===== config.mk =====
export PLATFORM = ihp-sg13g2
export DESIGN_NAME = pipeline_ctrl_flat
export DESIGN_NICKNAME = d
export VERILOG_FILES = /design/src/rtl/pipeline_ctrl_pkg.sv /design/src/rtl/pipeline_ctrl_if.sv /design/src/rtl/pipeline_ctrl_forward_unit.sv /design/src/rtl/pipeline_ctrl.sv /design/src/flat_wrapper.sv
export SDC_FILE = /design/constraint.sdc
export NUM_CORES = 1
export LEC_CHECK = 0
export BUFFER_PORTS_ARGS = -buffer_cell sg13g2_buf_2
export CORE_MARGIN = 22
export CORE_UTILIZATION = 30
export CTS_BUF_LIST = sg13g2_buf_16
export CTS_CLUSTER_SIZE = 4
export DETAILED_ROUTE_END_ITERATION = 16
export SYNTH_ARGS = -nofsm -noshare
export SYNTH_HDL_FRONTEND = slang
export SYNTH_SLANG_ARGS = --single-unit

===== constraint.sdc =====
create_clock -name clk -period 1.3 [get_ports clk]
set_clock_uncertainty 0.05 [all_clocks]
set_input_delay 0.195 -clock clk [delete_from_list [all_inputs] [get_ports clk]]
set_output_delay 0.195 -clock clk [all_outputs]
set_load 0.01 [all_outputs]

===== src/rtl/pipeline_ctrl_pkg.sv =====
// pipe_ctrl_pkg: shared types and helpers for the pipeline hazard controller.
//   fwd_sel_e       E-stage operand source select (RF / W result / M ALUResult)
//   mem_state_e     data-memory wait FSM states
//   RESULT_SRC_LOAD ResultSrc encoding of a load
//   reg_hit()       true when a writing stage targets a given non-zero source reg
package pipe_ctrl_pkg;
   typedef enum logic [1:0] {FWD_RF = 2'b00, FWD_W = 2'b01, FWD_M = 2'b10} fwd_sel_e;
   typedef enum logic [1:0] {M_IDLE, M_WAIT, M_ERR} mem_state_e;
   localparam logic [1:0] RESULT_SRC_LOAD = 2'b01;
   function automatic logic reg_hit(input logic we, input logic [4:0] rd, input logic [4:0] rs);
      return we && rd != 5'd0 && rd == rs;
   endfunction
endpackage


===== src/rtl/pipeline_ctrl_if.sv =====
// pipeline_ctrl_if: hazard-control bundle between the datapath and pipeline_ctrl.
//   datapath -> ctrl : rs1_d, rs2_d, rs1_e, rs2_e, rd_e, ResultSrc_e, PCSrc_e,
//                      rd_m, RegWrite_m, mem_req_m, dmem_ready, rd_w, RegWrite_w
//   ctrl -> datapath : stall_f, stall_d, flush_d, stall_e, flush_e, enable_m,
//                      enable_w, clear_w, ForwardA_e, ForwardB_e, mem_timeout,
//                      stall_cnt, flush_cnt
//   master = controller side, slave = datapath side.
interface pipeline_ctrl_if #(parameter int CNT_W = 32);
   import pipe_ctrl_pkg::*;
   logic [4:0] rs1_d, rs2_d, rs1_e, rs2_e, rd_e, rd_m, rd_w;
   logic [1:0] ResultSrc_e;
   logic PCSrc_e, RegWrite_m, mem_req_m, dmem_ready, RegWrite_w;
   logic stall_f, stall_d, flush_d, stall_e, flush_e, enable_m, enable_w, clear_w;
   fwd_sel_e ForwardA_e, ForwardB_e;
   logic mem_timeout;
   logic [CNT_W-1:0] stall_cnt, flush_cnt;
   modport master (
      input rs1_d, rs2_d, rs1_e, rs2_e, rd_e, ResultSrc_e, PCSrc_e, rd_m, RegWrite_m,
            mem_req_m, dmem_ready, rd_w, RegWrite_w,
      output stall_f, stall_d, flush_d, stall_e, flush_e, enable_m, enable_w, clear_w,
             ForwardA_e, ForwardB_e, mem_timeout, stall_cnt, flush_cnt
   );
   modport slave (
      output rs1_d, rs2_d, rs1_e, rs2_e, rd_e, ResultSrc_e, PCSrc_e, rd_m, RegWrite_m,
             mem_req_m, dmem_ready, rd_w, RegWrite_w,
      input stall_f, stall_d, flush_d, stall_e, flush_e, enable_m, enable_w, clear_w,
            ForwardA_e, ForwardB_e, mem_timeout, stall_cnt, flush_cnt
   );
endinterface


===== src/rtl/pipeline_ctrl_forward_unit.sv =====
// forward_unit: picks the E-stage source for one operand; M beats W beats RF.
//   rs_e                   source register in E
//   rd_m, regwrite_m       M-stage destination and write enable
//   rd_w, regwrite_w       W-stage destination and write enable
//   fwd                    selected source
module forward_unit
   import pipe_ctrl_pkg::*;
(
   input  logic [4:0] rs_e,
   input  logic [4:0] rd_m,
   input  logic       regwrite_m,
   input  logic [4:0] rd_w,
   input  logic       regwrite_w,
   output fwd_sel_e   fwd
);
   assign fwd = reg_hit(regwrite_m, rd_m, rs_e) ? FWD_M :
                reg_hit(regwrite_w, rd_w, rs_e) ? FWD_W : FWD_RF;
endmodule


===== src/rtl/pipeline_ctrl.sv =====
// pipeline_ctrl: hazard/sequencing controller for the 5-stage RV32I pipeline.
//   clk, rst_n   clock and synchronous active-low reset
//   bus          pipeline_ctrl_if master: hazard inputs in, stall/flush/enable/clear,
//                forwarding selects, sticky mem_timeout and saturating counters out
// MEM_TIMEOUT bounds how long a data-memory wait may hold the pipe; CNT_W sizes the counters.
module pipeline_ctrl
   import pipe_ctrl_pkg::*;
#(
   parameter int MEM_TIMEOUT = 16,
   parameter int CNT_W       = 32
)(
   input logic clk,
   input logic rst_n,
   pipeline_ctrl_if.master bus
);
   localparam int WC_W = $clog2(MEM_TIMEOUT) + 1;
   mem_state_e state, state_nx;
   logic [WC_W-1:0] wcnt, wcnt_nx;
   logic to_hit, mem_stall, lw_stall, lw_eff, flush_br, timeout_q;
   logic [CNT_W-1:0] stall_q, flush_q;
   fwd_sel_e fwd_a, fwd_b;

   forward_unit u_fwd_a (.rs_e(bus.rs1_e), .rd_m(bus.rd_m), .regwrite_m(bus.RegWrite_m),
                         .rd_w(bus.rd_w), .regwrite_w(bus.RegWrite_w), .fwd(fwd_a));
   forward_unit u_fwd_b (.rs_e(bus.rs2_e), .rd_m(bus.rd_m), .regwrite_m(bus.RegWrite_m),
                         .rd_w(bus.rd_w), .regwrite_w(bus.RegWrite_w), .fwd(fwd_b));

   assign to_hit = wcnt == WC_W'(MEM_TIMEOUT - 1);

   always_comb begin
      state_nx = state;
      wcnt_nx  = wcnt;
      case (state)
         M_IDLE: if (bus.mem_req_m && !bus.dmem_ready) begin
            state_nx = M_WAIT;
            wcnt_nx  = WC_W'(1);
         end
         M_WAIT: begin
            state_nx = bus.dmem_ready ? M_IDLE : to_hit ? M_ERR : M_WAIT;
            wcnt_nx  = (bus.dmem_ready || to_hit) ? '0 : wcnt + WC_W'(1);
         end
         default: state_nx = M_IDLE;
      endcase
   end

   // Every hazard term is qualified by rst_n so the pipe runs freely while held in reset.
   always_comb begin
      mem_stall = rst_n && ((state == M_IDLE && bus.mem_req_m && !bus.dmem_ready) ||
                            (state == M_WAIT && !bus.dmem_ready && !to_hit));
      lw_stall  = rst_n && !mem_stall && bus.ResultSrc_e == RESULT_SRC_LOAD && bus.rd_e != 5'd0 &&
                  (bus.rd_e == bus.rs1_d || bus.rd_e == bus.rs2_d);
      flush_br  = rst_n && !mem_stall && bus.PCSrc_e;
      // A taken branch discards the dependent instruction in D, so the load-use stall is moot.
      lw_eff    = lw_stall && !flush_br;
   end

   assign bus.stall_f     = mem_stall || lw_eff;
   assign bus.stall_d     = mem_stall || lw_eff;
   assign bus.stall_e     = mem_stall;
   assign bus.flush_d     = flush_br;
   assign bus.flush_e     = flush_br || lw_stall;
   assign bus.enable_m    = !mem_stall;
   assign bus.enable_w    = !mem_stall;
   assign bus.clear_w     = rst_n && state == M_ERR;
   assign bus.ForwardA_e  = rst_n ? fwd_a : FWD_RF;
   assign bus.ForwardB_e  = rst_n ? fwd_b : FWD_RF;
   assign bus.mem_timeout = timeout_q;
   assign bus.stall_cnt   = stall_q;
   assign bus.flush_cnt   = flush_q;

   always_ff @(posedge clk) begin
      if (!rst_n) begin
         state     <= M_IDLE;
         wcnt      <= '0;
         timeout_q <= 1'b0;
         stall_q   <= '0;
         flush_q   <= '0;
      end else begin
         state <= state_nx;
         wcnt  <= wcnt_nx;
         if (state == M_ERR) timeout_q <= 1'b1;
         if ((mem_stall || lw_eff) && !(&stall_q)) stall_q <= stall_q + CNT_W'(1);
         if (flush_br && !(&flush_q)) flush_q <= flush_q + CNT_W'(1);
      end
   end
endmodule

===== src/flat_wrapper.sv =====
// flat-port wrapper written by rule: the top's interface ports become plain ports
module pipeline_ctrl_flat import pipe_ctrl_pkg::*;
#(
   parameter int MEM_TIMEOUT = 16,
   parameter int CNT_W       = 32
)
  (clk, rst_n, bus_rs1_d, bus_rs2_d, bus_rs1_e, bus_rs2_e, bus_rd_e, bus_ResultSrc_e, bus_PCSrc_e, bus_rd_m, bus_RegWrite_m, bus_mem_req_m, bus_dmem_ready, bus_rd_w, bus_RegWrite_w, bus_stall_f, bus_stall_d, bus_flush_d, bus_stall_e, bus_flush_e, bus_enable_m, bus_enable_w, bus_clear_w, bus_ForwardA_e, bus_ForwardB_e, bus_mem_timeout, bus_stall_cnt, bus_flush_cnt);
  pipeline_ctrl_if #(.CNT_W(CNT_W)) bus_i ();
  input logic clk;
  input logic rst_n;
  input wire logic [$bits(bus_i.rs1_d)-1:0] bus_rs1_d;
  input wire logic [$bits(bus_i.rs2_d)-1:0] bus_rs2_d;
  input wire logic [$bits(bus_i.rs1_e)-1:0] bus_rs1_e;
  input wire logic [$bits(bus_i.rs2_e)-1:0] bus_rs2_e;
  input wire logic [$bits(bus_i.rd_e)-1:0] bus_rd_e;
  input wire logic [$bits(bus_i.ResultSrc_e)-1:0] bus_ResultSrc_e;
  input wire logic [$bits(bus_i.PCSrc_e)-1:0] bus_PCSrc_e;
  input wire logic [$bits(bus_i.rd_m)-1:0] bus_rd_m;
  input wire logic [$bits(bus_i.RegWrite_m)-1:0] bus_RegWrite_m;
  input wire logic [$bits(bus_i.mem_req_m)-1:0] bus_mem_req_m;
  input wire logic [$bits(bus_i.dmem_ready)-1:0] bus_dmem_ready;
  input wire logic [$bits(bus_i.rd_w)-1:0] bus_rd_w;
  input wire logic [$bits(bus_i.RegWrite_w)-1:0] bus_RegWrite_w;
  output wire logic [$bits(bus_i.stall_f)-1:0] bus_stall_f;
  output wire logic [$bits(bus_i.stall_d)-1:0] bus_stall_d;
  output wire logic [$bits(bus_i.flush_d)-1:0] bus_flush_d;
  output wire logic [$bits(bus_i.stall_e)-1:0] bus_stall_e;
  output wire logic [$bits(bus_i.flush_e)-1:0] bus_flush_e;
  output wire logic [$bits(bus_i.enable_m)-1:0] bus_enable_m;
  output wire logic [$bits(bus_i.enable_w)-1:0] bus_enable_w;
  output wire logic [$bits(bus_i.clear_w)-1:0] bus_clear_w;
  output wire logic [$bits(bus_i.ForwardA_e)-1:0] bus_ForwardA_e;
  output wire logic [$bits(bus_i.ForwardB_e)-1:0] bus_ForwardB_e;
  output wire logic [$bits(bus_i.mem_timeout)-1:0] bus_mem_timeout;
  output wire logic [$bits(bus_i.stall_cnt)-1:0] bus_stall_cnt;
  output wire logic [$bits(bus_i.flush_cnt)-1:0] bus_flush_cnt;
  assign bus_i.rs1_d = bus_rs1_d;
  assign bus_i.rs2_d = bus_rs2_d;
  assign bus_i.rs1_e = bus_rs1_e;
  assign bus_i.rs2_e = bus_rs2_e;
  assign bus_i.rd_e = bus_rd_e;
  assign bus_i.ResultSrc_e = bus_ResultSrc_e;
  assign bus_i.PCSrc_e = bus_PCSrc_e;
  assign bus_i.rd_m = bus_rd_m;
  assign bus_i.RegWrite_m = bus_RegWrite_m;
  assign bus_i.mem_req_m = bus_mem_req_m;
  assign bus_i.dmem_ready = bus_dmem_ready;
  assign bus_i.rd_w = bus_rd_w;
  assign bus_i.RegWrite_w = bus_RegWrite_w;
  assign bus_stall_f = bus_i.stall_f;
  assign bus_stall_d = bus_i.stall_d;
  assign bus_flush_d = bus_i.flush_d;
  assign bus_stall_e = bus_i.stall_e;
  assign bus_flush_e = bus_i.flush_e;
  assign bus_enable_m = bus_i.enable_m;
  assign bus_enable_w = bus_i.enable_w;
  assign bus_clear_w = bus_i.clear_w;
  assign bus_ForwardA_e = bus_i.ForwardA_e;
  assign bus_ForwardB_e = bus_i.ForwardB_e;
  assign bus_mem_timeout = bus_i.mem_timeout;
  assign bus_stall_cnt = bus_i.stall_cnt;
  assign bus_flush_cnt = bus_i.flush_cnt;
  pipeline_ctrl #(.MEM_TIMEOUT(MEM_TIMEOUT), .CNT_W(CNT_W)) u_core (.clk(clk), .rst_n(rst_n), .bus(bus_i));
endmodule

# Word level (Yosys, flattened, before mapping)
# Cells that the tools add are included.
# word_totals
regBits	72
inputBits	44
out_inout_bits	77
word_cells	72
# op_classes
addsub	3
n_eq_ne	11
muxes	13
reduce_logical	40
# op_table
operator	count
$add A32 B1 Y32 const B	2
$reduce_and A32 Y1	2
$eq A5 B5 Y1	6
$logic_and A1 B1 Y1	21
$reduce_bool A5 Y1	3
$mux W2	7
$mux W5	2
$pmux W5 S2	1
$logic_not A1 Y1	6
$add A5 B1 Y5 const B	1
$eq A5 B4 Y1 const B	1
$logic_or A1 B1 Y1	5
$eq A2 B1 Y1 const B	2
$pmux W2 S2	1
$eq A2 B2 Y1 const B	1
$logic_not A2 Y1	1
$mux W1	2
$ne A2 B1 Y1 const B	1
$reduce_and A2 Y1	1
$reduce_bool A2 Y1	1

# Logic depth before layout (Yosys ltp)
# Gate-level depths: netlist (run 1).
# logic_depth
word_depth	13
depth_mapped	10
ltp_nobuf	7

# By module
# From an unflattened synthesis (run 1), not the netlist that was laid out.
# hier_totals
cells_unflattened	527
area_unflattened_um2	8193.8
# by_module_without_submodules
module	n_inst	cells_each	area_per_inst_um2	seq_area_each_um2
pipeline_ctrl	1	487	7678.5	3527.2
forward_unit	2	20	257.6	0.0

# Worst setup path before layout (run 1)
# Ideal clock, no wire load.
# synth_timing
path_kind	flip-flop to flip-flop
start	register u_core.wcnt[0]
end	register u_core.stall_q[8], in the netlist u_core.bus.stall_cnt[8]
setup_ns	0.122
t_arrival_ns	1.323
required_time_ns	1.128
slack_ns	-0.194
stages_incl_launch_ff	10
synth_period_minus_slack_ns	1.494
path_cell_list	dfrbpq_1 -> and4_1 -> a221oi_1 -> buf_2 -> and2_1 -> inv_1 -> a221oi_1 -> buf_4 -> and3_1 -> mux2_1
# synth_via
elab_chain_cells	13
elab_cells_between_ends	15
# synth_rtl
element	line	rtl
from (decl)	pipeline_ctrl.sv:18	logic [WC_W-1:0] wcnt, wcnt_nx;
from (signal assigned)	pipeline_ctrl.sv:80	wcnt <= wcnt_nx;
$eq A5 B4 Y1 (*)	pipeline_ctrl.sv:28	assign to_hit = wcnt == WC_W'(MEM_TIMEOUT - 1);
$logic_not A1 Y1 (*)	pipeline_ctrl.sv:49	(state == M_WAIT && !bus.dmem_ready && !to_hit));
$logic_and A1 B1 Y1 (*)	pipeline_ctrl.sv:49	
$logic_or A1 B1 Y1 (*)	pipeline_ctrl.sv:48	mem_stall = rst_n && ((state == M_IDLE && bus.mem_req_m && !bus.dmem_ready) ||
$logic_and A1 B1 Y1 (*)	pipeline_ctrl.sv:48	
via bus_stall_e	flat_wrapper.sv:27	output wire logic [$bits(bus_i.stall_e)-1:0] bus_stall_e;
$logic_not A1 Y1 (*)	--	
via bus_enable_m	flat_wrapper.sv:29	output wire logic [$bits(bus_i.enable_m)-1:0] bus_enable_m;
$logic_and A1 B1 Y1 (*)	pipeline_ctrl.sv:50, pipeline_ctrl.sv:52	
$logic_and A1 B1 Y1 (3 in a row)	pipeline_ctrl.sv:50	lw_stall = rst_n && !mem_stall && bus.ResultSrc_e == RESULT_SRC_LOAD && bus.rd_e != 5'd0 &&
$logic_and A1 B1 Y1 (*)	pipeline_ctrl.sv:54	lw_eff = lw_stall && !flush_br;
$logic_or A1 B1 Y1 (*)	pipeline_ctrl.sv:82	if ((mem_stall || lw_eff) && !(&stall_q)) stall_q <= stall_q + CNT_W'(1);
$logic_and A1 B1 Y1 (*)	pipeline_ctrl.sv:82	
to (signal assigned)	pipeline_ctrl.sv:82	
to (decl)	pipeline_ctrl.sv:20	logic [CNT_W-1:0] stall_q, flush_q;
# Mark *: on every way through the listed nets, which the timed path passes. The rest lies on a longest branch.
# A chain may end at the register's enable or synchronous reset.

# Final worst setup path (run 1)
# layout_timing
start	register u_core.wcnt[2]
end	register u_core.stall_q[19], in the netlist u_core.bus.stall_cnt[19]
# layout_via
elab_chain_cells	13
elab_cells_between_ends	15
# layout_rtl
element	line
$eq A5 B4 Y1 (*)	pipeline_ctrl.sv:28
$logic_not A1 Y1 (*)	pipeline_ctrl.sv:49
$logic_and A1 B1 Y1 (*)	pipeline_ctrl.sv:49
$logic_or A1 B1 Y1 (*)	pipeline_ctrl.sv:48
$logic_and A1 B1 Y1 (*)	pipeline_ctrl.sv:48
$logic_not A1 Y1	pipeline_ctrl.sv:50, pipeline_ctrl.sv:52
$logic_and A1 B1 Y1	pipeline_ctrl.sv:50, pipeline_ctrl.sv:52
$logic_and A1 B1 Y1 (3 in a row)	pipeline_ctrl.sv:50
$logic_and A1 B1 Y1	pipeline_ctrl.sv:54
$logic_or A1 B1 Y1 (*)	pipeline_ctrl.sv:82
$logic_and A1 B1 Y1 (*)	pipeline_ctrl.sv:82
# Mark *: on every way between the ends. The rest lies on a longest branch, timed or not.

==> results of run 1 <==
-- power by group through the flow --
| stage | combinational [W] | clock (W) | sequential [W] |
|---|---|---|---|
| 2_1_floorplan | 0.000154 | 0 | 0.00305 |
| 3_3_place_gp | 0.000292 | 0 | 0.00305 |
| 3_5_place_dp | 0.000297 | 0 | 0.00305 |
| 4_1_cts | 0.000331 | 0.00278 | 0.00302 |
| 5_1_grt | 0.000398 | 0.00289 | 0.00302 |
| 6_report | 0.000362 | 0.00272 | 0.00303 |
-- flip-flops by register name, indices dropped and copies added, names as in the netlist --
name                    cells
u_core.bus.flush_cnt       32
u_core.bus.stall_cnt       32
u_core.wcnt                 5
u_core.state                2
u_core.bus.mem_timeout      1
-- worst paths after layout --
path	to	cells after the start
worst min register to register	u_core.bus.stall_cnt[14]	2
worst max-delay path	u_core.bus.stall_cnt[19]	12
worst min-delay path	u_core.bus.mem_timeout	4
worst max register to register	u_core.bus.stall_cnt[19]	12
-- worst max-delay path: stages, from the launching register on --
cell,delay [ns]
dfrbpq_2,0.18
and4_1,0.10
a221oi_1,0.13
buf_2,0.13
and2_2,0.13
inv_4,0.03
o21ai_1,0.09
buf_8,0.13
buf_1,0.08
buf_8,0.09
buf_8,0.08
nand3_1,0.11
a21oi_2,0.08
-- through the flow --
step	power (W)	std cells	setup TNS [ns]	hold slack, ns
2_1_floorplan	0.003209	600	-2.539	0.2172
3_3_place_gp	0.003341	863	-7.428	0.2631
3_5_place_dp	0.003346	863	-8.596	0.2716
4_1_cts	0.006133	909	-10.43	0.1937
5_1_grt	0.006311	916	-16.02	0.1874
6_report	0.006108	916	-8.786	0.1970
-- cell families (layout without fill, tap and decap cells) --
| kind of cell | after synthesis | after routing | synth area share (%) |
|---|---|---|---|
| and+or+nand+nor | 244 | 244 | 28.06 |
| AOI/OAI and AO/OA | 85 | 85 | 11.50 |
| DFF | 72 | 72 | 43.33 |
| buffers and inverters | 72 | 388 | 6.998 |
| xor gates and xnor gates | 50 | 50 | 8.915 |
| muxes | 5 | 5 | 1.114 |
| other | 1 | 72 | 0.08915 |
-- per-layer routing --
| layer | share of wire, % | wire length, um | vias up |
|---|---|---|---|
| Metal5 | 0 | 0 | - |
| Metal4 | 2.0 | 405 | 0 |
| Metal3 | 38 | 7633 | 65 |
| Metal2 | 60 | 12020 | 2001 |
| Metal1 | - | - | 2594 |
-- final cells by class --
cell class,count,area [um^2]
clock buffer,17,771.1
tie,72,522.5
inverter,42,234.1
fill,1667,14230
sequential,72,3587
timing repair buffer,315,3016
multi-input combinational,384,4326
clock inverter,14,76.20
-- what timing repair did --
item / in CTS / in global routing
hold endpoints to repair: 0 / 0
resized for setup: 36 / 35
setup buffers: 17 / 9
pin swaps: 36 / 39
endpoints found under the setup margin: 68 / 75
-- layout by cell type, fill, tap and decap left out, types with 5 or more instances in the layout --
cell type / n
nor4_2: 15
inv_1: 55
a21oi_2: 11
a221oi_1: 5
a21o_1: 27
dfrbpq_1: 39
tiehi: 72
xnor2_1: 16
nor3_1: 6
a21oi_1: 21
dfrbpq_2: 33
nor2_1: 47
buf_1: 144
or4_1: 5
o21ai_1: 17
nand2_1: 23
buf_4: 9
nand2_2: 5
nor3_2: 16
and2_1: 14
buf_16: 18
nand2b_1: 5
xor2_1: 34
nor4_1: 8
nor2b_1: 5
mux2_1: 5
and4_1: 5
buf_2: 138
buf_8: 23
nand4_1: 18
nand3_1: 56
==> parameters.txt, run 1 <==
Parameter                              Value

Global route
  First-pass GRT wire length    between 30 and 40 mm
  Global routing Metal3 resource utilization    a little under a tenth
  Layer with the highest usage after global routing    Metal2
  Largest net degree at the start of global routing    17
  Global routing Metal2 resource utilization    between 15 and 20%
  Number of antenna violations at the first check in global routing    0
  Vias in the first global route    about 4800
  Global-route congestion overflow total    0
  Total Routing Usage GR    6.260%
  Metal4 capacity usage during global routing    less than 1%

Clock network
  CTS Hold Bufs    0
  Maximum number of buffers from clock root to sink    2
  CTS Buf Count    17
  Clock root buffer    buf_16
  Clk pin slew, worst setup/hold paths    roughly 0.030 ns
  Worst-Skew Late Latency    between 0.2 and 0.25 ns
  Clock tree from TritonCTS    done
  Clock Sinks    72
  Total number of H-tree levels    4

Routing
  Routed via count    approximately 4700
  Sum of routed wire length over all layers    about 20 mm
  Drt first pass iters    4
  Initial detailed-routing violation count    155
  Detailed-route wire length per cell    21.90 um
  Vias/cell    slightly above 5
  Remaining routing DRC violations    0
  Remaining antenna violation count    0

Die
  Die Ht    208.7 um
  Width of the die    roughly 210 um
  # IOs    121
  Tap cell instance count    0
  Effective utilization at floorplan    30.42%
  Full die area    between 40000 and 50000 um^2
  CORE AREA    about 27000 um^2
  Number of core rows    between 40 and 50

Run status
  Run status    complete, but fails checks
  Failing checks    fanout limit, setup timing

Timing
  Transition time at the pin with the least slew margin    approximately 0.21 ns
  RSZ-0062 raised after global routing    true
  Finish-stage setup viols    between 60 and 70
  Highest achievable clock rate    approximately 650 MHz
  Share of the cycle needed by the critical path after routing    118.1%
  Post-route minimum period    about 1.5 ns
  Number of pins with negative max-slew slack in the final report    0
  Pins over their fanout limit    1
  Rel. slew slack    about nine tenths
  Hold Violations, Final    0
  Final worst slack    -0.2353 ns

Finish
  Post-route core utilization    46.83%
  Fraction of layout cells with a size suffix above 1    a little under a third
  N_diodes    0
  Final design area excluding fillers    about 13000 um^2
  Nets@finish    around 950
  Layout overhead on the synthesized area    53.93%

Pwr
  Internal power    roughly 0.0051 W
  Combinational Power Share    roughly 6%
  Relative contribution of sequential cells to total power    about half
  Portion of total power attributed to the clock network    ~45%
  Power density of the placed cells    around 500 nW/um^2
  Max IR drop VDD    7835 uV
  Leakage power of the design    about 960 nW
  Power dissipated by switching net loads    between 0.0009 and 0.001 W
  Switching part of the total    approximately 16%

Setup path
  Startpoint of the most critical register-to-register path    u_core.wcnt[2]
  Critical path data required time    between 1 and 1.5 ns
  Sort of element at the end of the critical path    flop
  Worst Setup Start Kind    flop
  R2r setup slk    -0.24 ns
  Crit-path max FO    8
  CP arrival    approximately 1.6 ns
  Worst Path Class, Setup    flop to flop
  Worst setup path start    u_core.wcnt[2]

Synthesis
  Proportion of netlist area held by the largest area contributor    43.33%
  Dominant cells by area after synthesis    dfrbpq_1 43%, nand3_1 6.2%, xor2_1 6.1%
  Syn Inst Count    about 530
  Average size of a mapped cell    ~15 um^2
  Number of flip-flops and latches in the synthesized netlist    72
  Synth top cells by count    72 x dfrbpq_1, 56 x nand3_1, 49 x nor2_1, 42 x inv_1, 34 x xor2_1
  Cell type with the highest aggregate area in the netlist    dfrbpq_1
  Most common flop cell mapped by yosys    dfrbpq_1
  Library cell with the highest instance count after synthesis    dfrbpq_1
  Number of library cell types mapped by synthesis    33
  Netlist area before placement    approximately 8000 um^2
  Number of warnings issued by yosys    1
  Share of synthesized area occupied by flip-flops and latches    ~43%

Placed design
  Total of buffers placed on input and output ports    120
  HPWL Detailed    16.00 mm
  Setup slack at placement    -0.2291 ns
  RePlAce Congestion    about 0.5
  Total placed instance area    ~11000 um^2

Run
  Max_cap viols    0

Min path
  Source of the worst hold timing path    rst_n
  Min-Delay Path Class    input pin to flop
Note: power is estimated with default switching activity, not from simulation.
==> run 2, diff against run 1 <==
--- a/config.mk
+++ b/config.mk
@@ -8,4 +8,5 @@
 export BUFFER_PORTS_ARGS = -buffer_cell sg13g2_buf_2
+export CORE_ASPECT_RATIO = 1.2
 export CORE_MARGIN = 22
-export CORE_UTILIZATION = 30
+export CORE_UTILIZATION = 35
 export CTS_BUF_LIST = sg13g2_buf_16
--- a/constraint.sdc
+++ b/constraint.sdc
@@ -4,2 +4,2 @@
 set_output_delay 0.195 -clock clk [all_outputs]
-set_load 0.01 [all_outputs]
+set_load 0.1 [all_outputs]
==> parameters.txt, run 2 (synthesis results as in run 1) <==
Parameter                              Value

Pwr
  Portion of total power attributed to the clock network    43.5% (-1.0 points)
  Internal power    0.005168 W (+1.1%)
  Power dissipated by switching net loads    0.001058 W (+6.6%)
  Switching part of the total    16.99% (+0.74 points)
  Combinational Power Share    7.8% (+1.9 points)
  Leakage power of the design    727.2 nW (-24%)
  Relative contribution of sequential cells to total power    48.6% (-0.9 points)
  Max IR drop VDD    15880 uV (+100%)
  Power density of the placed cells    479.9 nW/um^2 (-1.5%)
  Power Total    0.006227 W (+1.9%)

Die
  Width of the die    183.2 um (-12%)
  Number of core rows    44 (+2.3%)
  Full die area    38670 um^2 (-11%)
  # IOs    121 (unchanged)
  Effective utilization at floorplan    35.29% (+4.9 points)
  Die Ht    211.1 um (+1.1%)
  CORE AREA    23070 um^2 (-14%)
  Tap cell instance count    0 (unchanged)

Finish
  Fill cells    1285 (-23%)
  Nets@finish    934 (-1.5%)
  Final design area excluding fillers    12980 um^2 (+3.5%)
  Fraction of layout cells with a size suffix above 1    32.74% (+2.7 points)
  N_diodes    0 (unchanged)
  Non-filler instance count after layout    901 (-1.6%)
  Most common cell after layout, fill and taps aside    buf_1
  Layout overhead on the synthesized area    59.39%
  Most frequent cells in the layout    135 x buf_1, 119 x buf_2, 72 x tiehi
  Post-route core utilization    56.24% (+9.4 points)

Run
  Max_cap viols    0 (unchanged)

Global route
  Vias in the first global route    4887 (+1.1%)
  Number of antenna violations at the first check in global routing    0 (unchanged)
  Largest net degree at the start of global routing    17 (unchanged)
  First-pass GRT wire length    32.28 mm (+4.1%)
  Global-route congestion overflow total    0 (unchanged)
  Total Routing Usage GR    7.298% (+1.0 points)

Setup path
  Worst Setup Start Kind    flop
  CP arrival    1.60 ns (+0.02 ns)
  Cell-by-cell listing of the critical path    and4_1 > a221oi_1 > buf_2 > and2_2 > inv_8 > buf_2 > a221oi_1 > buf_4 > and3_1 > mux2_1
  Crit path max-delay family    buffers and inverters
  Number of buffer and inverter instances along the worst setup path    4 (-2)
  Sort of element at the end of the critical path    flop
  Worst Path Class, Setup    flop to flop
  Worst-path cell with the longest stage delay    dfrbpq_2
  Critical path data required time    1.35 ns (about the same)
  Crit-path max FO    5 (-3)
  R2r setup slk    -0.25 ns (about the same)
  Worst path max stage delay    0.18 ns (about the same)

Placed design
  HPWL Detailed    17.02 mm (+6.3%)
  Total placed instance area    11410 um^2 (+3.7%)
  Number of placed cells counting well taps    849 (-1.6%)
  Setup slack at placement    -0.2866 ns (-0.05747 ns)
  RePlAce Congestion    0.6140 (+23%)
  Total of buffers placed on input and output ports    120 (unchanged)

Routing
  Drt first pass iters    4 (unchanged)
  Metal4 routed WL    675 um (+67%)
  Initial detailed-routing violation count    223 (+44%)
  Remaining routing DRC violations    0 (unchanged)
  Post-route Metal2 wirelength    11.98 mm (-0.33%)
  Remaining antenna violation count    0 (unchanged)
  Routed via count    4789 (+2.8%)
  Detailed-route wire length per cell    23.47 um (+7.2%)
  Uppermost routed layer    Metal4
  Sum of routed wire length over all layers    21.15 mm (+5.4%)
  Detail Route Metal3 WL    8.487 mm (+11%)
  Vias/cell    5.315 (+4.5%)

Timing
  Share of the cycle needed by the critical path after routing    119.2% (+1.1 points)
  RSZ-0062 raised after global routing    true
  Hold Violations, Final    0 (unchanged)
  Transition time at the pin with the least slew margin    0.2539 ns (+0.04218 ns)
  Pins over their fanout limit    1 (unchanged)
  Post-route minimum period    1.550 ns (+0.01437 ns)
  Highest achievable clock rate    645.3 MHz (-0.93%)
  Finish-stage setup viols    74 (+8.8%)
  Final worst slack    -0.2497 ns (-0.01437 ns)
  Number of pins with negative max-slew slack in the final report    0 (unchanged)
  Rel. slew slack    89.87% (-1.7 points)

Clock network
  CTS Buf Count    17 (unchanged)
  Total number of H-tree levels    4 (unchanged)
  CTS Hold Bufs    0 (unchanged)
  Clk pin slew, worst setup/hold paths    0.02 ns (about the same)
  Clock root buffer    buf_16
  Clock tree from TritonCTS    done
  Clock Sinks    72 (unchanged)
  Worst-Skew Late Latency    0.21 ns (about the same)
  Maximum number of buffers from clock root to sink    2 (unchanged)

Min path
  Min-Delay Path Class    input pin to flop

Run status
  Run status    complete, but fails checks
  Failing checks    fanout limit, setup timing
==> run 2: cell count changes in the layout (fill, tap and decap cells not counted), moves of 2 or more <==
cell      previous run  this run
buf_2              138       119
dfrbpq_1            39        17
and2_1              14        12
buf_1              144       135
and2_2               1         3
dfrbpq_2            33        55
buf_16              18        32
nand2_2              5         7
nand2_1             23        21
==> run 2: path summary, 6_finish.rpt <==
path | from | to | depth (start not counted)
worst max-delay path | u_core.wcnt[0] | u_core.bus.stall_cnt[8] | 10
worst min-delay path | rst_n | u_core.state[0] | 3
worst max register to register | u_core.wcnt[0] | u_core.bus.stall_cnt[8] | 10
worst min register to register | u_core.bus.stall_cnt[14] | u_core.bus.stall_cnt[14] | 2
==> run 2: per-stage QoR <==
step / setup TNS, ns / hold WS (ns)
after floorplan: -15.52 / 0.2172
after global placement: -9.791 / 0.2602
after detailed placement: -12.38 / 0.2664
after CTS: -11.50 / 0.1315
after global routing: -17.56 / 0.1393
final: -10.59 / 0.1665
==> run 2: per-layer routing <==
layer   vias up  GRT usage [%]
Metal5        -              0
Metal4        0         0.1164
Metal3      119          10.56
Metal2     2108          19.54
Metal1     2562              -
==> run 2: timing repair <==
item                       CTS  global route
setup buffers               16             9
resized for setup           37            31
pin swaps                   22            26
setup endpoints to repair   73            75
==> run 2: area by class of cell <==
type,instances,area [um^2],share of cell area (%)
Multi-Input combinational cell,384,4331,33.38
Sequential cell,72,3627,27.95
Timing Repair Buffer,301,3413,26.30
Clock buffer,17,771.1,5.942
Tie cell,72,522.5,4.027
Inverter,42,241.3,1.860
Clock inverter,13,70.76,0.5453
==> run 2: power by group through the flow <==
stage               Combinational, W  Clock [W]  Sequential [W]
CTS                         0.000452    0.00277         0.00303
global placement            0.000401          0         0.00305
global route                0.000517    0.00286         0.00303
detailed placement          0.000411          0         0.00305
finish                      0.000486    0.00271         0.00303
floorplan                   0.000206          0         0.00308
==> run 2: worst register-to-register path: stages (launching register included) <==
cell and delay (ns):
dfrbpq_2 0.18, and4_1 0.09, a221oi_1 0.14, buf_2 0.12, and2_2 0.14, inv_8 0.03, buf_2 0.08, a221oi_1 0.15
buf_4 0.16, and3_1 0.14, mux2_1 0.15
==> run 3, diff against run 2 <==
Settings changed: GPL_TIMING_DRIVEN set to 0, PLACE_DENSITY set to 0.67.
==> parameters.txt, run 3 (synthesis results as in run 1) <==
Parameter                              Value

Run status
  Run status    complete, but fails checks
  Failing checks    fanout limit, setup timing

Routing
  Initial detailed-routing violation count    201 (-9.9%)
  Remaining antenna violation count    0 (unchanged)
  Vias/cell    5.591 (+5.2%)
  Detailed-route wire length per cell    25.86 um (+10%)
  Remaining routing DRC violations    0 (unchanged)
  Sum of routed wire length over all layers    21.93 mm (+3.7%)
  Drt first pass iters    4 (unchanged)
  Routed via count    4741 (-1.0%)

Clock network
  Total number of H-tree levels    4 (unchanged)
  Clock Sinks    72 (unchanged)
  Worst-Skew Late Latency    0.22 ns (about the same)
  CTS Buf Count    17 (unchanged)
  Maximum number of buffers from clock root to sink    2 (unchanged)
  Clock root buffer    buf_16
  Clock tree from TritonCTS    done
  CTS Hold Bufs    0 (unchanged)
  Clk pin slew, worst setup/hold paths    0.02 ns (about the same)

Global route
  Vias in the first global route    4610 (-5.7%)
  Largest net degree at the start of global routing    17 (unchanged)
  Total Routing Usage GR    7.573% (+0.28 points)
  Number of antenna violations at the first check in global routing    0 (unchanged)
  First-pass GRT wire length    32.67 mm (+1.2%)
  Global-route congestion overflow total    0 (unchanged)

Setup path
  Critical path data required time    1.05 ns (-0.30 ns)
  Worst Path Class, Setup    flop to primary output
  Sort of element at the end of the critical path    primary output
  Worst Setup Start Kind    flop
  CP arrival    1.43 ns (-0.17 ns)
  Crit-path max FO    4 (-1)

Die
  Full die area    38670 um^2 (unchanged)
  Die Ht    211.1 um (unchanged)
  Tap cell instance count    0 (unchanged)
  # IOs    121 (unchanged)
  Number of core rows    44 (unchanged)
  CORE AREA    23070 um^2 (unchanged)
  Width of the die    183.2 um (unchanged)
  Effective utilization at floorplan    35.29% (unchanged)

Run
  Max_cap viols    0 (unchanged)

Timing
  Rel. slew slack    90.45% (+0.58 points)
  Post-route setup TNS    -14.28 ns (-3.694 ns)
  Pins over their fanout limit    1 (unchanged)
  Finish-stage setup viols    73 (-1.4%)
  Final worst slack    -0.3793 ns (-0.1296 ns)
  RSZ-0062 raised after global routing    true
  Post-route minimum period    1.679 ns (+0.1296 ns)
  Highest achievable clock rate    595.5 MHz (-7.7%)
  Number of pins with negative max-slew slack in the final report    0 (unchanged)
  Share of the cycle needed by the critical path after routing    129.2% (+10 points)
  Transition time at the pin with the least slew margin    0.2393 ns (-0.01457 ns)
  Hold Violations, Final    0 (unchanged)

Pwr
  Relative contribution of sequential cells to total power    48.2% (-0.4 points)
  Combinational Power Share    8.0% (+0.2 points)
  Power dissipated by switching net loads    0.001108 W (+4.7%)
  Internal power    0.005176 W (+0.15%)
  Portion of total power attributed to the clock network    43.8% (+0.3 points)
  Power density of the placed cells    492.7 nW/um^2 (+2.7%)
  Leakage power of the design    744.2 nW (+2.3%)
  Switching part of the total    17.63% (+0.64 points)
  Power Total    0.006285 W (+0.93%)
  Max IR drop VDD    14720 uV (-7.3%)

Placed design
  Number of placed cells counting well taps    738 (-13%)
  HPWL Detailed    16.25 mm (-4.5%)
  Total of buffers placed on input and output ports    119 (-0.83%)
  Total placed instance area    10280 um^2 (-9.9%)
  RePlAce Congestion    0.6205 (+1.1%)

Finish
  Fraction of layout cells with a size suffix above 1    35.14% (+2.4 points)
  Final design area excluding fillers    12760 um^2 (-1.7%)
  Layout overhead on the synthesized area    56.70%
  Non-filler instance count after layout    848 (-5.9%)
  Nets@finish    880 (-5.8%)
  Most frequent cells in the layout    117 x buf_2, 73 x buf_1, 72 x tiehi
  Sequential cell area in the final layout    3627 um^2 (unchanged)
  Most common cell after layout, fill and taps aside    buf_2
  Post-route core utilization    55.29% (-0.95 points)
  Combined area of the multi-input logic cells    4306 um^2 (-0.59%)
  N_diodes    0 (unchanged)
  Fill cells    1276 (-0.70%)

Min path
  Min-Delay Path Class    input pin to flop
## run 3: critical path, cell delays in order, from the launching register on
cell and delay (ns):
dfrbpq_1 0.19, nor2b_1 0.09, a221oi_1 0.14, buf_2 0.12, and2_2 0.14, inv_8 0.03, o21ai_1 0.04, buf_4 0.13
buf_16 0.07, buf_16 0.06, buf_16 0.06, buf_16 0.06, buf_16 0.08
## run 3: final timing paths
check,start,to,slack [ns],cells after the start
min,rst_n,u_core.bus.flush_cnt[30],0.19,3
max,u_core.state[0],bus_stall_f,-0.38,12
min reg2reg,u_core.wcnt[4],u_core.wcnt[4],0.24,1
max reg2reg,u_core.state[0],u_core.bus.stall_cnt[30],-0.37,14
## run 3: metrics by stage
| stage | hold WS (ns) | worst slack [ns] |
|---|---|---|
| 3_5_place_dp | 0.2340 | -0.9072 |
| 4_1_cts | 0.1667 | -0.4224 |
| 6_report | 0.1857 | -0.3793 |
| 3_3_place_gp | 0.2329 | -0.4135 |
| 5_1_grt | 0.1639 | -0.4503 |
| 2_1_floorplan | 0.2172 | -0.3964 |
## run 3: power groups by stage
stage	sequential, W	combinational (W)	clock (W)
after floorplan	0.00308	0.000206	0
after global routing	0.00303	0.000537	0.00289
after global placement	0.00306	0.000339	0
final	0.00303	0.000503	0.00275
after CTS	0.00303	0.000492	0.00278
after detailed placement	0.00306	0.000359	0
## run 3: routing by layer
layer | part of all wire (%) | track usage [%] | vias up | wire length (um)
Metal1 | - | - | 2459 | -
Metal2 | 55 | 20.27 | 2113 | 12160
Metal3 | 40 | 10.80 | 169 | 8769
Metal4 | 4.6 | 0.3376 | 0 | 999
Metal5 | 0 | 0 | - | 0
## run 3: layout make-up
type,count,share of cell area (%)
plain buffers,27,4.210
repair buffers,220,20.98
clock inverters,14,0.5974
tie cells,72,4.096
clock buffers,17,6.045
multi-input cells,384,33.75
flip-flops and latches,72,28.43
inverters,42,1.892
## run 3: repair_timing
item | 4_1_cts | 5_1_grt
pin swaps | 53 | 30
setup buffers | 65 | 21
endpoints found under the setup margin | 75 | 75
resized for setup | 103 | 19
